==> config.mk <==
export PLATFORM = ihp-sg13g2
export DESIGN_NAME = rollback_arbiter
export DESIGN_NICKNAME = d
export VERILOG_FILES = /design/src/rtl/rollback_pkg.sv /design/src/rtl/strand_rollback_state.sv /design/src/rtl/rollback_arbiter.sv
export SDC_FILE = /design/constraint.sdc
export NUM_CORES = 1
export LEC_CHECK = 0
export ABC_AREA = 1
export BUFFER_PORTS_ARGS = -buffer_cell sg13g2_buf_2
export CAP_MARGIN = 20
export CORE_ASPECT_RATIO = 0.75
export CORE_MARGIN = 22
export CORE_UTILIZATION = 30
export CTS_CLUSTER_DIAMETER = 30
export DETAILED_ROUTE_END_ITERATION = 8
export PLACE_DENSITY = 0.5
export SLEW_MARGIN = 20
export SYNTH_ARGS = -nofsm -noshare
export SYNTH_HDL_FRONTEND = slang
export SYNTH_SLANG_ARGS = --single-unit
==> constraint.sdc <==
create_clock -name clk -period 1.3 [get_ports clk]
set_input_delay 0.325 -clock clk [delete_from_list [all_inputs] [get_ports clk]]
set_output_delay 0.325 -clock clk [all_outputs]
set_load 0.03 [all_outputs]
==> src/rtl/rollback_pkg.sv <==
// rtl/rollback_pkg.sv - shared types and helpers for the rollback arbiter
package rollback_pkg;

  localparam int STRAND_FIELD_W = 8;

  typedef enum logic [1:0] {
    RUN  = 2'd0,
    HOLD = 2'd1,
    SUSP = 2'd2
  } strand_state_t;

  // Strand is carried zero-extended so the struct width does not depend on NUM_STRANDS.
  typedef struct packed {
    logic                      valid;
    logic [STRAND_FIELD_W-1:0] strand;
    logic [31:0]               pc;
    logic [3:0]                lane;
    logic                      retry;
    logic                      suspend;
  } rollback_req_t;

  function automatic int siw(input int n);
    return (n > 1) ? $clog2(n) : 1;
  endfunction

endpackage

==> src/rtl/strand_rollback_state.sv <==
// rtl/strand_rollback_state.sv - per-strand RUN/HOLD/SUSP state, holdoff and retry counters
module strand_rollback_state
  import rollback_pkg::*;
#(
  parameter int HOLDOFF_CYCLES = 2,
  parameter int RETRY_LIMIT    = 8
) (
  input  logic clk,
  input  logic reset,
  input  logic win_i,
  input  logic win_retry_i,
  input  logic win_suspend_i,
  input  logic wake_i,
  output logic blocked_o,
  output logic livelock_o
);

  localparam logic [3:0] HOLD_LOAD = 4'(HOLDOFF_CYCLES);
  localparam logic [7:0] RETRY_LIM = 8'(RETRY_LIMIT);

  strand_state_t state_q, state_d;
  logic [3:0]    hold_q, hold_d;
  logic [7:0]    retry_q, retry_d;
  logic          livelock_q, livelock_d;

  always_comb begin
    state_d = state_q;
    hold_d  = hold_q;
    case (state_q)
      RUN: begin
        if (win_i) begin
          if (win_suspend_i) begin
            state_d = SUSP;
          end else begin
            state_d = HOLD;
            hold_d  = HOLD_LOAD;
          end
        end
      end
      HOLD: begin
        if (win_i) begin
          if (win_suspend_i) state_d = SUSP;
          else               hold_d  = HOLD_LOAD;
        end else if (hold_q <= 4'd1) begin
          state_d = RUN;
        end else begin
          hold_d = hold_q - 4'd1;
        end
      end
      SUSP: begin
        // A suspending winner beats a same-cycle wake.
        if (!(win_i && win_suspend_i) && wake_i) state_d = RUN;
      end
      default: state_d = RUN;
    endcase
  end

  always_comb begin
    retry_d = retry_q;
    if (win_i) begin
      if (win_retry_i) retry_d = (retry_q == 8'hFF) ? retry_q : retry_q + 8'd1;
      else             retry_d = 8'd0;
    end else if (wake_i) begin
      retry_d = 8'd0;
    end
    livelock_d = livelock_q | (retry_d >= RETRY_LIM);
  end

  always_ff @(posedge clk) begin
    if (!reset) begin
      state_q    <= RUN;
      hold_q     <= 4'd0;
      retry_q    <= 8'd0;
      livelock_q <= 1'b0;
    end else begin
      state_q    <= state_d;
      hold_q     <= hold_d;
      retry_q    <= retry_d;
      livelock_q <= livelock_d;
    end
  end

  assign blocked_o  = (state_q != RUN);
  assign livelock_o = livelock_q;

endmodule

==> src/rtl/rollback_arbiter.sv <==
// rtl/rollback_arbiter.sv - oldest-request-per-strand rollback select, squash and registered outcome
module rollback_arbiter
  import rollback_pkg::*;
#(
  parameter int                       NUM_STRANDS    = 4,
  parameter int                       NUM_SOURCES    = 2,
  parameter int                       NUM_STAGES     = 6,
  parameter logic [NUM_SOURCES*8-1:0] SOURCE_STAGE   = {8'd5, 8'd1},
  parameter int                       HOLDOFF_CYCLES = 2,
  parameter int                       RETRY_LIMIT    = 8,
  localparam int                      SIW            = siw(NUM_STRANDS)
) (
  input  logic                       clk,
  input  logic                       reset,
  input  logic [NUM_SOURCES-1:0]     rq_valid,
  input  logic [NUM_SOURCES*SIW-1:0] rq_strand,
  input  logic [NUM_SOURCES*32-1:0]  rq_pc,
  input  logic [NUM_SOURCES*4-1:0]   rq_reg_lane,
  input  logic [NUM_SOURCES-1:0]     rq_retry,
  input  logic [NUM_SOURCES-1:0]     rq_suspend,
  input  logic [NUM_STAGES-1:0]      stage_valid,
  input  logic [NUM_STAGES*SIW-1:0]  stage_strand,
  input  logic [NUM_STRANDS-1:0]     wake_strand,
  output logic [NUM_STAGES-1:0]      rb_squash,
  output logic [NUM_STRANDS-1:0]     rb_rollback_strand,
  output logic [NUM_STRANDS*32-1:0]  rb_rollback_pc,
  output logic [NUM_STRANDS*4-1:0]   rb_rollback_reg_lane,
  output logic [NUM_STRANDS-1:0]     rb_retry_strand,
  output logic [NUM_STRANDS-1:0]     rb_strand_blocked,
  output logic [NUM_STRANDS-1:0]     rb_livelock
);

  rollback_req_t              req [NUM_SOURCES];
  logic [NUM_SOURCES-1:0]     src_win;
  logic [NUM_STRANDS-1:0]     win_valid;
  logic [NUM_STRANDS-1:0]     win_retry;
  logic [NUM_STRANDS-1:0]     win_suspend;
  logic [31:0]                pc_q   [NUM_STRANDS];
  logic [31:0]                pc_d   [NUM_STRANDS];
  logic [3:0]                 lane_q [NUM_STRANDS];
  logic [3:0]                 lane_d [NUM_STRANDS];
  logic [NUM_STRANDS-1:0]     strobe_q;
  logic [NUM_STRANDS-1:0]     retry_q;

  always_comb begin
    for (int i = 0; i < NUM_SOURCES; i++) begin
      req[i].valid   = rq_valid[i];
      req[i].strand  = STRAND_FIELD_W'(rq_strand[i*SIW +: SIW]);
      req[i].pc      = rq_pc[i*32 +: 32];
      req[i].lane    = rq_reg_lane[i*4 +: 4];
      req[i].retry   = rq_retry[i];
      req[i].suspend = rq_suspend[i];
    end
  end

  // Higher source index is older, so any older same-strand request knocks a source out.
  always_comb begin
    for (int i = 0; i < NUM_SOURCES; i++) begin
      src_win[i] = req[i].valid;
      for (int j = i + 1; j < NUM_SOURCES; j++) begin
        if (req[j].valid && (req[j].strand == req[i].strand)) src_win[i] = 1'b0;
      end
    end
  end

  always_comb begin
    for (int s = 0; s < NUM_STRANDS; s++) begin
      win_valid[s]   = 1'b0;
      win_retry[s]   = 1'b0;
      win_suspend[s] = 1'b0;
      pc_d[s]        = pc_q[s];
      lane_d[s]      = lane_q[s];
      for (int i = 0; i < NUM_SOURCES; i++) begin
        if (src_win[i] && (req[i].strand == STRAND_FIELD_W'(s))) begin
          win_valid[s]   = 1'b1;
          win_retry[s]   = req[i].retry;
          win_suspend[s] = req[i].suspend;
          pc_d[s]        = req[i].pc;
          lane_d[s]      = req[i].lane;
        end
      end
    end
  end

  // Only stages younger than the requesting stage are squashed.
  always_comb begin
    rb_squash = '0;
    for (int k = 0; k < NUM_STAGES; k++) begin
      for (int i = 0; i < NUM_SOURCES; i++) begin
        if (src_win[i] && stage_valid[k] &&
            (STRAND_FIELD_W'(stage_strand[k*SIW +: SIW]) == req[i].strand) &&
            (k < int'(SOURCE_STAGE[i*8 +: 8]))) begin
          rb_squash[k] = 1'b1;
        end
      end
    end
  end

  always_ff @(posedge clk) begin
    if (!reset) begin
      strobe_q <= '0;
      retry_q  <= '0;
      for (int s = 0; s < NUM_STRANDS; s++) begin
        pc_q[s]   <= 32'd0;
        lane_q[s] <= 4'd0;
      end
    end else begin
      strobe_q <= win_valid;
      retry_q  <= win_valid & win_retry;
      for (int s = 0; s < NUM_STRANDS; s++) begin
        pc_q[s]   <= pc_d[s];
        lane_q[s] <= lane_d[s];
      end
    end
  end

  for (genvar s = 0; s < NUM_STRANDS; s++) begin : g_strand
    strand_rollback_state #(
      .HOLDOFF_CYCLES (HOLDOFF_CYCLES),
      .RETRY_LIMIT    (RETRY_LIMIT)
    ) u_state (
      .clk           (clk),
      .reset         (reset),
      .win_i         (win_valid[s]),
      .win_retry_i   (win_retry[s]),
      .win_suspend_i (win_suspend[s]),
      .wake_i        (wake_strand[s]),
      .blocked_o     (rb_strand_blocked[s]),
      .livelock_o    (rb_livelock[s])
    );

    assign rb_rollback_pc[s*32 +: 32]      = pc_q[s];
    assign rb_rollback_reg_lane[s*4 +: 4]  = lane_q[s];
  end

  assign rb_rollback_strand = strobe_q;
  assign rb_retry_strand    = retry_q;

endmodule

==> results of run 1 <==
## state kept, by name, summed over array words and instances (netlist names)
register                     flops
lane_q                          16
pc_q                           128
rb_retry_strand                  4
g_strand.u_state.state_q         8
g_strand.u_state.hold_q         16
g_strand.u_state.livelock_o      4
g_strand.u_state.retry_q        32
rb_rollback_strand               4
## worst max path at each step
| stage | end | startpoint | depth (start not counted) | slack (ns) |
|---|---|---|---|---|
| 6_report | rb_squash[0] | rq_strand[1] | 9 | -0.14 |
| 5_1_grt | rb_squash[0] | rq_strand[2] | 10 | -0.18 |
| 4_1_cts | rb_squash[0] | rq_strand[3] | 9 | -0.13 |
| 3_5_place_dp | pc_q[2][12] | rq_strand[1] | 9 | -0.30 |
| 3_3_place_gp | g_strand[3].u_state.livelock_o | rq_strand[1] | 13 | -0.33 |
| 2_1_floorplan | g_strand[2].u_state.hold_q[2] | rq_strand[3] | 13 | -0.07 |
## cell usage after synthesis (10+ instances only)
library cell	instances	share of area, %
inv_1	96	2.5
a21oi_1	342	15
buf_2	24	1.0
o21ai_1	182	7.9
nor2b_1	31	1.4
nand2b_1	12	0.52
nor3_1	19	0.83
nor2_1	240	8.4
buf_1	77	2.7
dfrbpq_1	212	50
nand2_2	10	0.52
nand2_1	120	4.2
nand3_1	27	1.2
## tightest hold or removal path, stage by stage
cell     delay, ns
buf_2         0.08
a21oi_1       0.07
a21oi_1       0.06
## area by class of cell
type / count / area [µm²]
Fill cell: 4097 / 35350
Sequential cell: 212 / 10390
Multi-Input combinational cell: 1030 / 9228
Timing Repair Buffer: 624 / 7098
Clock buffer: 98 / 4424
Tie cell: 213 / 1546
Inverter: 102 / 587.9
Clock inverter: 45 / 284.9
## per-stage QoR
| step | power [mW] | setup slack [ns] | area [µm²] | hold slack (ns) | setup TNS [ns] |
|---|---|---|---|---|---|
| 2_1_floorplan | 10.76 | -0.07314 | 22700 | 0.2672 | -2.070 |
| 3_3_place_gp | 11.76 | -0.3332 | 27340 | 0.2821 | -46.39 |
| 3_5_place_dp | 11.78 | -0.3027 | 27360 | 0.2858 | -47.93 |
| 4_1_cts | 26.43 | -0.1275 | 32250 | 0.2014 | -0.2905 |
| 5_1_grt | 27.28 | -0.1753 | 33560 | 0.2151 | -3.014 |
| 6_report | 26.52 | -0.1443 | 33560 | 0.2517 | -1.046 |
## repair_timing
action / CTS / global route
setup endpoints to repair: 4 / 178
setup buffers: 4 / 39
pin swaps: 4 / 48
resized for setup: 19 / 141
## report_power, final
group	internal (mW)	total, mW	switching, mW
Combinational	1.03	2.45	1.42
Sequential	9.34	9.52	0.176
Clock	11.0	14.6	3.58
## per-layer routing
| layer | GRT usage, % | part of all wire (%) |
|---|---|---|
| Metal2 | 18.80 | 53 |
| Metal3 | 13.43 | 45 |
| Metal4 | 0.004555 | 1.2 |
| Metal5 | 0 | 0.048 |
## cell families after synthesis
group | count (synthesis) | synth area share (%)
AOI/OAI and AO/OA | 534 | 23.43
xor gates and xnor gates | 12 | 0.8379
buffers and inverters | 212 | 7.367
DFF | 212 | 49.96
other | 2 | 0.06983
and+or+nand+nor | 484 | 18.34
==> run summary, run 1 <==
Worst Max-Slew Pin Slew: 0.2663 ns
Metal4 wire length: 733 µm
DRT Pass-1 Iters: 5
nets: 2,377
# IOs: 272
# Taps: 0
failing checks: fanout limit, setup timing
max-fanout violation count: 1
wire length per cell: 25.34 µm
outcome: finished with violations
max-cap violation count: 0
WL Metal3: 26.73 mm
CP Capture Type: output pin
Slew HR: 89.38%
CP arrival: 1.12 ns
Peak VDD IR: 20.95 mV
GPL Wtd Cong: 0.5579
power per cell area: 790.3 nW/µm²
antenna cells: 0
Post-route DRC: 0
setup violators final: 32
most frequent cells in the layout: 329 x a21oi_1, 310 x buf_2, 217 x nor2_1
Cell Rows: 60
FF-to-FF setup slack: 0.07 ns
CP cell instances: buf_16, xnor2_1, nand3_1, buf_2, buf_1, nand3_1, a21o_1, a21oi_2, buf_8
final antenna-violating net count: 0
Final Skew: 0.004153 ns
synthesized area: 20,790 µm²
H-tree depth: 4
hold endpoint: lane_q[3][3]
Root Driver: buf_16
Max Root-Sink Buffers: 3
Total GRT Usage: 7.920%
initial antenna violation count: 0
Final Hold Vio Count: 0
RSZ-0062 raised after global routing: yes
Max Fclk: 0.6924 GHz
final wirelength: 58.90 mm
hold_sp: rq_reg_lane[3]
most common cell after layout, fill and taps aside: a21oi_1
Worst Path Max Fanout: 2
worst skew pair latency: 0.31 ns
Synth Flop Type: dfrbpq_1
Routed Metal2 length: 31.41 mm
syn avg cell area: 14.28 µm²
Worst Path Required: 0.98 ns
register bit total from synthesis: 212
via count: 12,010
CTS tree: done
most used cell, CP: nand3_1
Crit path max-delay family: buffers and inverters
Core Region: 68,910 µm²
min-delay worst type: in -> reg
Area Growth Syn to Fin: 61.44%
Hold-fix buffers, CTS: 0
Core Util, Final: 48.70%
Starting Density: 30.17%
R2R depth: 14
Post-Syn Instances: 1,456
largest net degree at the start of global routing: 17
DRT iter0 DRCs: 425
sequential area share after synthesis: 49.96%
Die Wd: 348.0 µm
share of layout cells above drive strength 1: 27.97%
hold-critical path depth: 3
Die Area: 94,630 µm²
clk sinks: 212
Worst Setup Start Kind: input pin
Clock transition at path regs: 0.02 ns
Slowest cell on crit path: nand3_1
final cell count without fillers: 2,324
vias in the first global route: 12,200
first-pass GRT wire length: 86.26 mm
total gr overflow: 0
Buf+Inv Stages, Crit Path: 4
Ys Warns: 1
minimum clock period after layout: 1.444 ns
fin. max-slew vios: 0
CTS Buf Count: 88
LEAKAGE: 2485 nW
placed cell count: 2,145
CP max stage delay: 0.13 ns
number of port buffers: 267
routed vias/inst: 5.169
worst r2r src: g_strand[3].u_state.retry_q[0]
synth unique cells: 28
DPL Wire Length: 46.51 mm
Tcrit/Tclk final: 111.1%
worst setup margin: -0.1443 ns
CP Class: in -> out
reg-to-reg endpoint: g_strand[3].u_state.livelock_o
Die Span Y: 272.0 µm
(Power assumes the default switching activity.)
==> run 2: changes to the inputs <==
Settings changed: CTS_BUF_LIST from default to sg13g2_buf_8.
==> run 2 against run 1 <==
Effect of this change: the flow still finishes with violations (fanout limit, setup timing); final area decreased by 8.3%; core utilization decreased by 4.0 points; flip-flop and latch count unchanged; count of clock-buffer cells in the layout unchanged; die area unchanged; critical endpoint unchanged; combinational power decreased by 6%; highest routed layer unchanged; power decreased by 24%; sequential share of layout area increased by 2.8 points; register-to-register slack improved by 0.02 ns; first-iteration DRC count decreased by 9.2%; hold slack got worse by 0.026 ns.
==> run summary, run 2 (synthesis gave the netlist of run 1 again) <==
outcome: finished with violations
failing checks: fanout limit, setup timing
Final Hold Vio Count: 0 (unchanged)
# Taps: 0 (unchanged)
final antenna-violating net count: 0 (unchanged)
DRT Pass-1 Iters: 5 (unchanged)
Slowest cell on crit path: nand3_1
worst skew pair latency: 0.34 ns (+0.03 ns)
CP Capture Type: output pin
Root Driver: buf_8
min-delay worst type: in -> reg
initial antenna violation count: 0 (unchanged)
Switching Fraction: 20.96% (+1.4 points)
Tcrit/Tclk final: 110.2% (-0.91 points)
total gr overflow: 0 (unchanged)
max-fanout violation count: 1 (unchanged)
Die Span Y: 272.0 µm (unchanged)
design area: 30,770 µm² (-8.3%)
worst setup margin: -0.1324 ns (+0.01189 ns)
final wirelength: 58.02 mm (-1.5%)
hold endpoint: pc_q[1][8]
DRT iter0 DRCs: 386 (-9.2%)
final-layout fill cell count: 4,335 (+5.8%)
Clock transition at path regs: 0.02 ns (about the same)
FF-to-FF setup slack: 0.09 ns (+0.02 ns)
Post-route DRC: 0 (unchanged)
share of layout cells above drive strength 1: 26.36% (-1.6 points)
hold_sp: rq_pc[40]
Max Fclk: 0.6981 GHz (+0.83%)
Hold-fix buffers, CTS: 0 (unchanged)
clk sinks: 212 (unchanged)
Top Registers: pc_q (128), g_strand.u_state.retry_q (32)
Final Skew: 0.007128 ns (+0.002976 ns)
max-cap violation count: 0 (unchanged)
register containing the most flip-flops in the final layout: pc_q
Int Power: 15.89 mW (-26%)
most frequent cells in the layout: 336 x a21oi_1, 303 x buf_2, 223 x nor2_1
largest net degree at the start of global routing: 17 (unchanged)
most used cell, CP: nand3_1
Worst Setup Start Kind: input pin
DPL Wire Length: 46.51 mm (unchanged)
fin. max-slew vios: 0 (unchanged)
R2R depth: 14 (unchanged)
Starting Density: 30.17% (unchanged)
# IOs: 272 (unchanged)
CP cell instances: buf_16, xnor2_1, nand3_1, buf_2, buf_1, nand3_1, a21o_1, a21oi_2, buf_8
DR top layer: Metal5
area of placed instances: 27,360 µm² (unchanged)
GPL Wtd Cong: 0.5579 (unchanged)
antenna cells: 0 (unchanged)
first-pass GRT wire length: 85.73 mm (-0.61%)
pre-CTS setup slack: -0.3027 ns (unchanged)
Core Region: 68,910 µm² (unchanged)
routed vias/inst: 5.169 (about the same)
Worst Path Max Fanout: 2 (unchanged)
Worst Max-Slew Pin Slew: 0.2582 ns (-0.008165 ns)
Cell Rows: 60 (unchanged)
vias in the first global route: 12,200 (+0.025%)
H-tree depth: 4 (unchanged)
CP max stage delay: 0.13 ns (about the same)
setup violators final: 8 (-75%)
max FFs per register: 128 (unchanged)
CTS Buf Count: 88 (unchanged)
worst r2r src: g_strand[3].u_state.retry_q[0]
Max Root-Sink Buffers: 3 (unchanged)
wire length per cell: 25.11 µm (-0.90%)
power per cell area: 653.4 nW/µm² (-17%)
WL Metal3: 26.53 mm (-0.75%)
CP arrival: 1.11 ns (about the same)
reg-to-reg endpoint: g_strand[3].u_state.livelock_o
via count: 11,940 (-0.60%)
LEAKAGE: 2566 nW (+3.2%)
nets: 2,363 (-0.59%)
hold-critical path depth: 3 (unchanged)
Comb pwr share: 11.5% (+2.3 points)
RSZ-0062 raised after global routing: yes
CTS tree: done
Slew HR: 89.70% (+0.33 points)
minimum clock period after layout: 1.432 ns (-0.01189 ns)
Die Area: 94,630 µm² (unchanged)
Crit path max-delay family: buffers and inverters
Peak VDD IR: 18.14 mV (-13%)
CP Class: in -> out
Area Growth Syn to Fin: 48.02%
Buf+Inv Stages, Crit Path: 4 (unchanged)
Die Wd: 348.0 µm (unchanged)
clock power share: 41.2% (-14 points)
number of port buffers: 267 (unchanged)
part of the power in registers: 47.3% (+11 points)
sw power: 4.213 mW (-19%)
Total GRT Usage: 7.851% (-0.069 points)
Metal4 wire length: 839 µm (+14%)
most common cell after layout, fill and taps aside: a21oi_1
Routed Metal2 length: 30.62 mm (-2.5%)
Worst Path Required: 0.98 ns (about the same)
==> run 2: changes by cell type in the layout (fill, tap and decap cells not counted), sizes merged <==
cell,change
buf,-14
==> run 2: how the worst max path moves through the flow <==
stage / endpoint / slack [ns] / depth (start not counted) / startpoint
global route: rb_squash[0] / -0.17 / 10 / rq_strand[2]
finish: rb_squash[0] / -0.13 / 9 / rq_strand[1]
detailed placement: pc_q[2][12] / -0.30 / 9 / rq_strand[1]
CTS: rb_squash[0] / -0.13 / 9 / rq_strand[3]
floorplan: g_strand[2].u_state.hold_q[2] / -0.07 / 13 / rq_strand[3]
global placement: g_strand[3].u_state.livelock_o / -0.33 / 13 / rq_strand[1]
==> run 2: final cells by class <==
| type | count | area (µm²) | area share (%) |
|---|---|---|---|
| Sequential cell | 212 | 10390 | 33.78 |
| Inverter | 102 | 582.4 | 1.893 |
| Tie cell | 213 | 1546 | 5.024 |
| Clock buffer | 98 | 2312 | 7.512 |
| Multi-Input combinational cell | 1030 | 9125 | 29.65 |
| Timing Repair Buffer | 610 | 6528 | 21.22 |
| Clock inverter | 45 | 284.9 | 0.9258 |
==> run 2: stage by stage <==
step                      utilization [%]  std cells  hold slack, ns  TNS, ns  power (mW)
after floorplan                         -       1667          0.2672   -2.070       10.76
after global placement              39.68       2143          0.2821   -46.39       11.76
after detailed placement            39.70       2145          0.2858   -47.93       11.78
after CTS                           43.79       2293          0.1922  -0.6735       20.13
after global routing                44.65       2310          0.1894   -2.345       20.83
final                               44.65       2310          0.2256  -0.2465       20.10
==> run 2: power groups by stage <==
stage | logic (mW) | registers [mW] | clock network [mW]
after global placement | 2.19 | 9.57 | 0
after detailed placement | 2.21 | 9.57 | 0
after floorplan | 0.933 | 9.83 | 0
after CTS | 2.25 | 9.51 | 8.37
final | 2.31 | 9.51 | 8.28
after global routing | 2.54 | 9.54 | 8.76
==> run 2: metal layers <==
layer	vias to the layer above	GRT usage, %
Metal1	6478	-
Metal2	5305	18.49
Metal3	154	13.43
Metal4	3	0
Metal5	-	0
==> run 2: worst register-to-register path, stage by stage, from the launching register on <==
cell and delay (ns):
dfrbpq_1 0.19, nand2_2 0.06, inv_2 0.04, nand2_2 0.05
nor2b_2 0.07, nand2_2 0.06, nor2_2 0.07, nand3_1 0.16
o21ai_1 0.08, nand2_1 0.09, nand2_1 0.06, nor2_1 0.04
nand2_1 0.03, nor2b_1 0.03, nor2b_1 0.05
==> run 2: what timing repair did <==
item | CTS | global route
gates resized for setup | 24 | 79
setup buffers | 5 | 21
hold endpoints to repair | 0 | 0
pin swaps | 6 | 21
setup endpoints to repair | 6 | 157
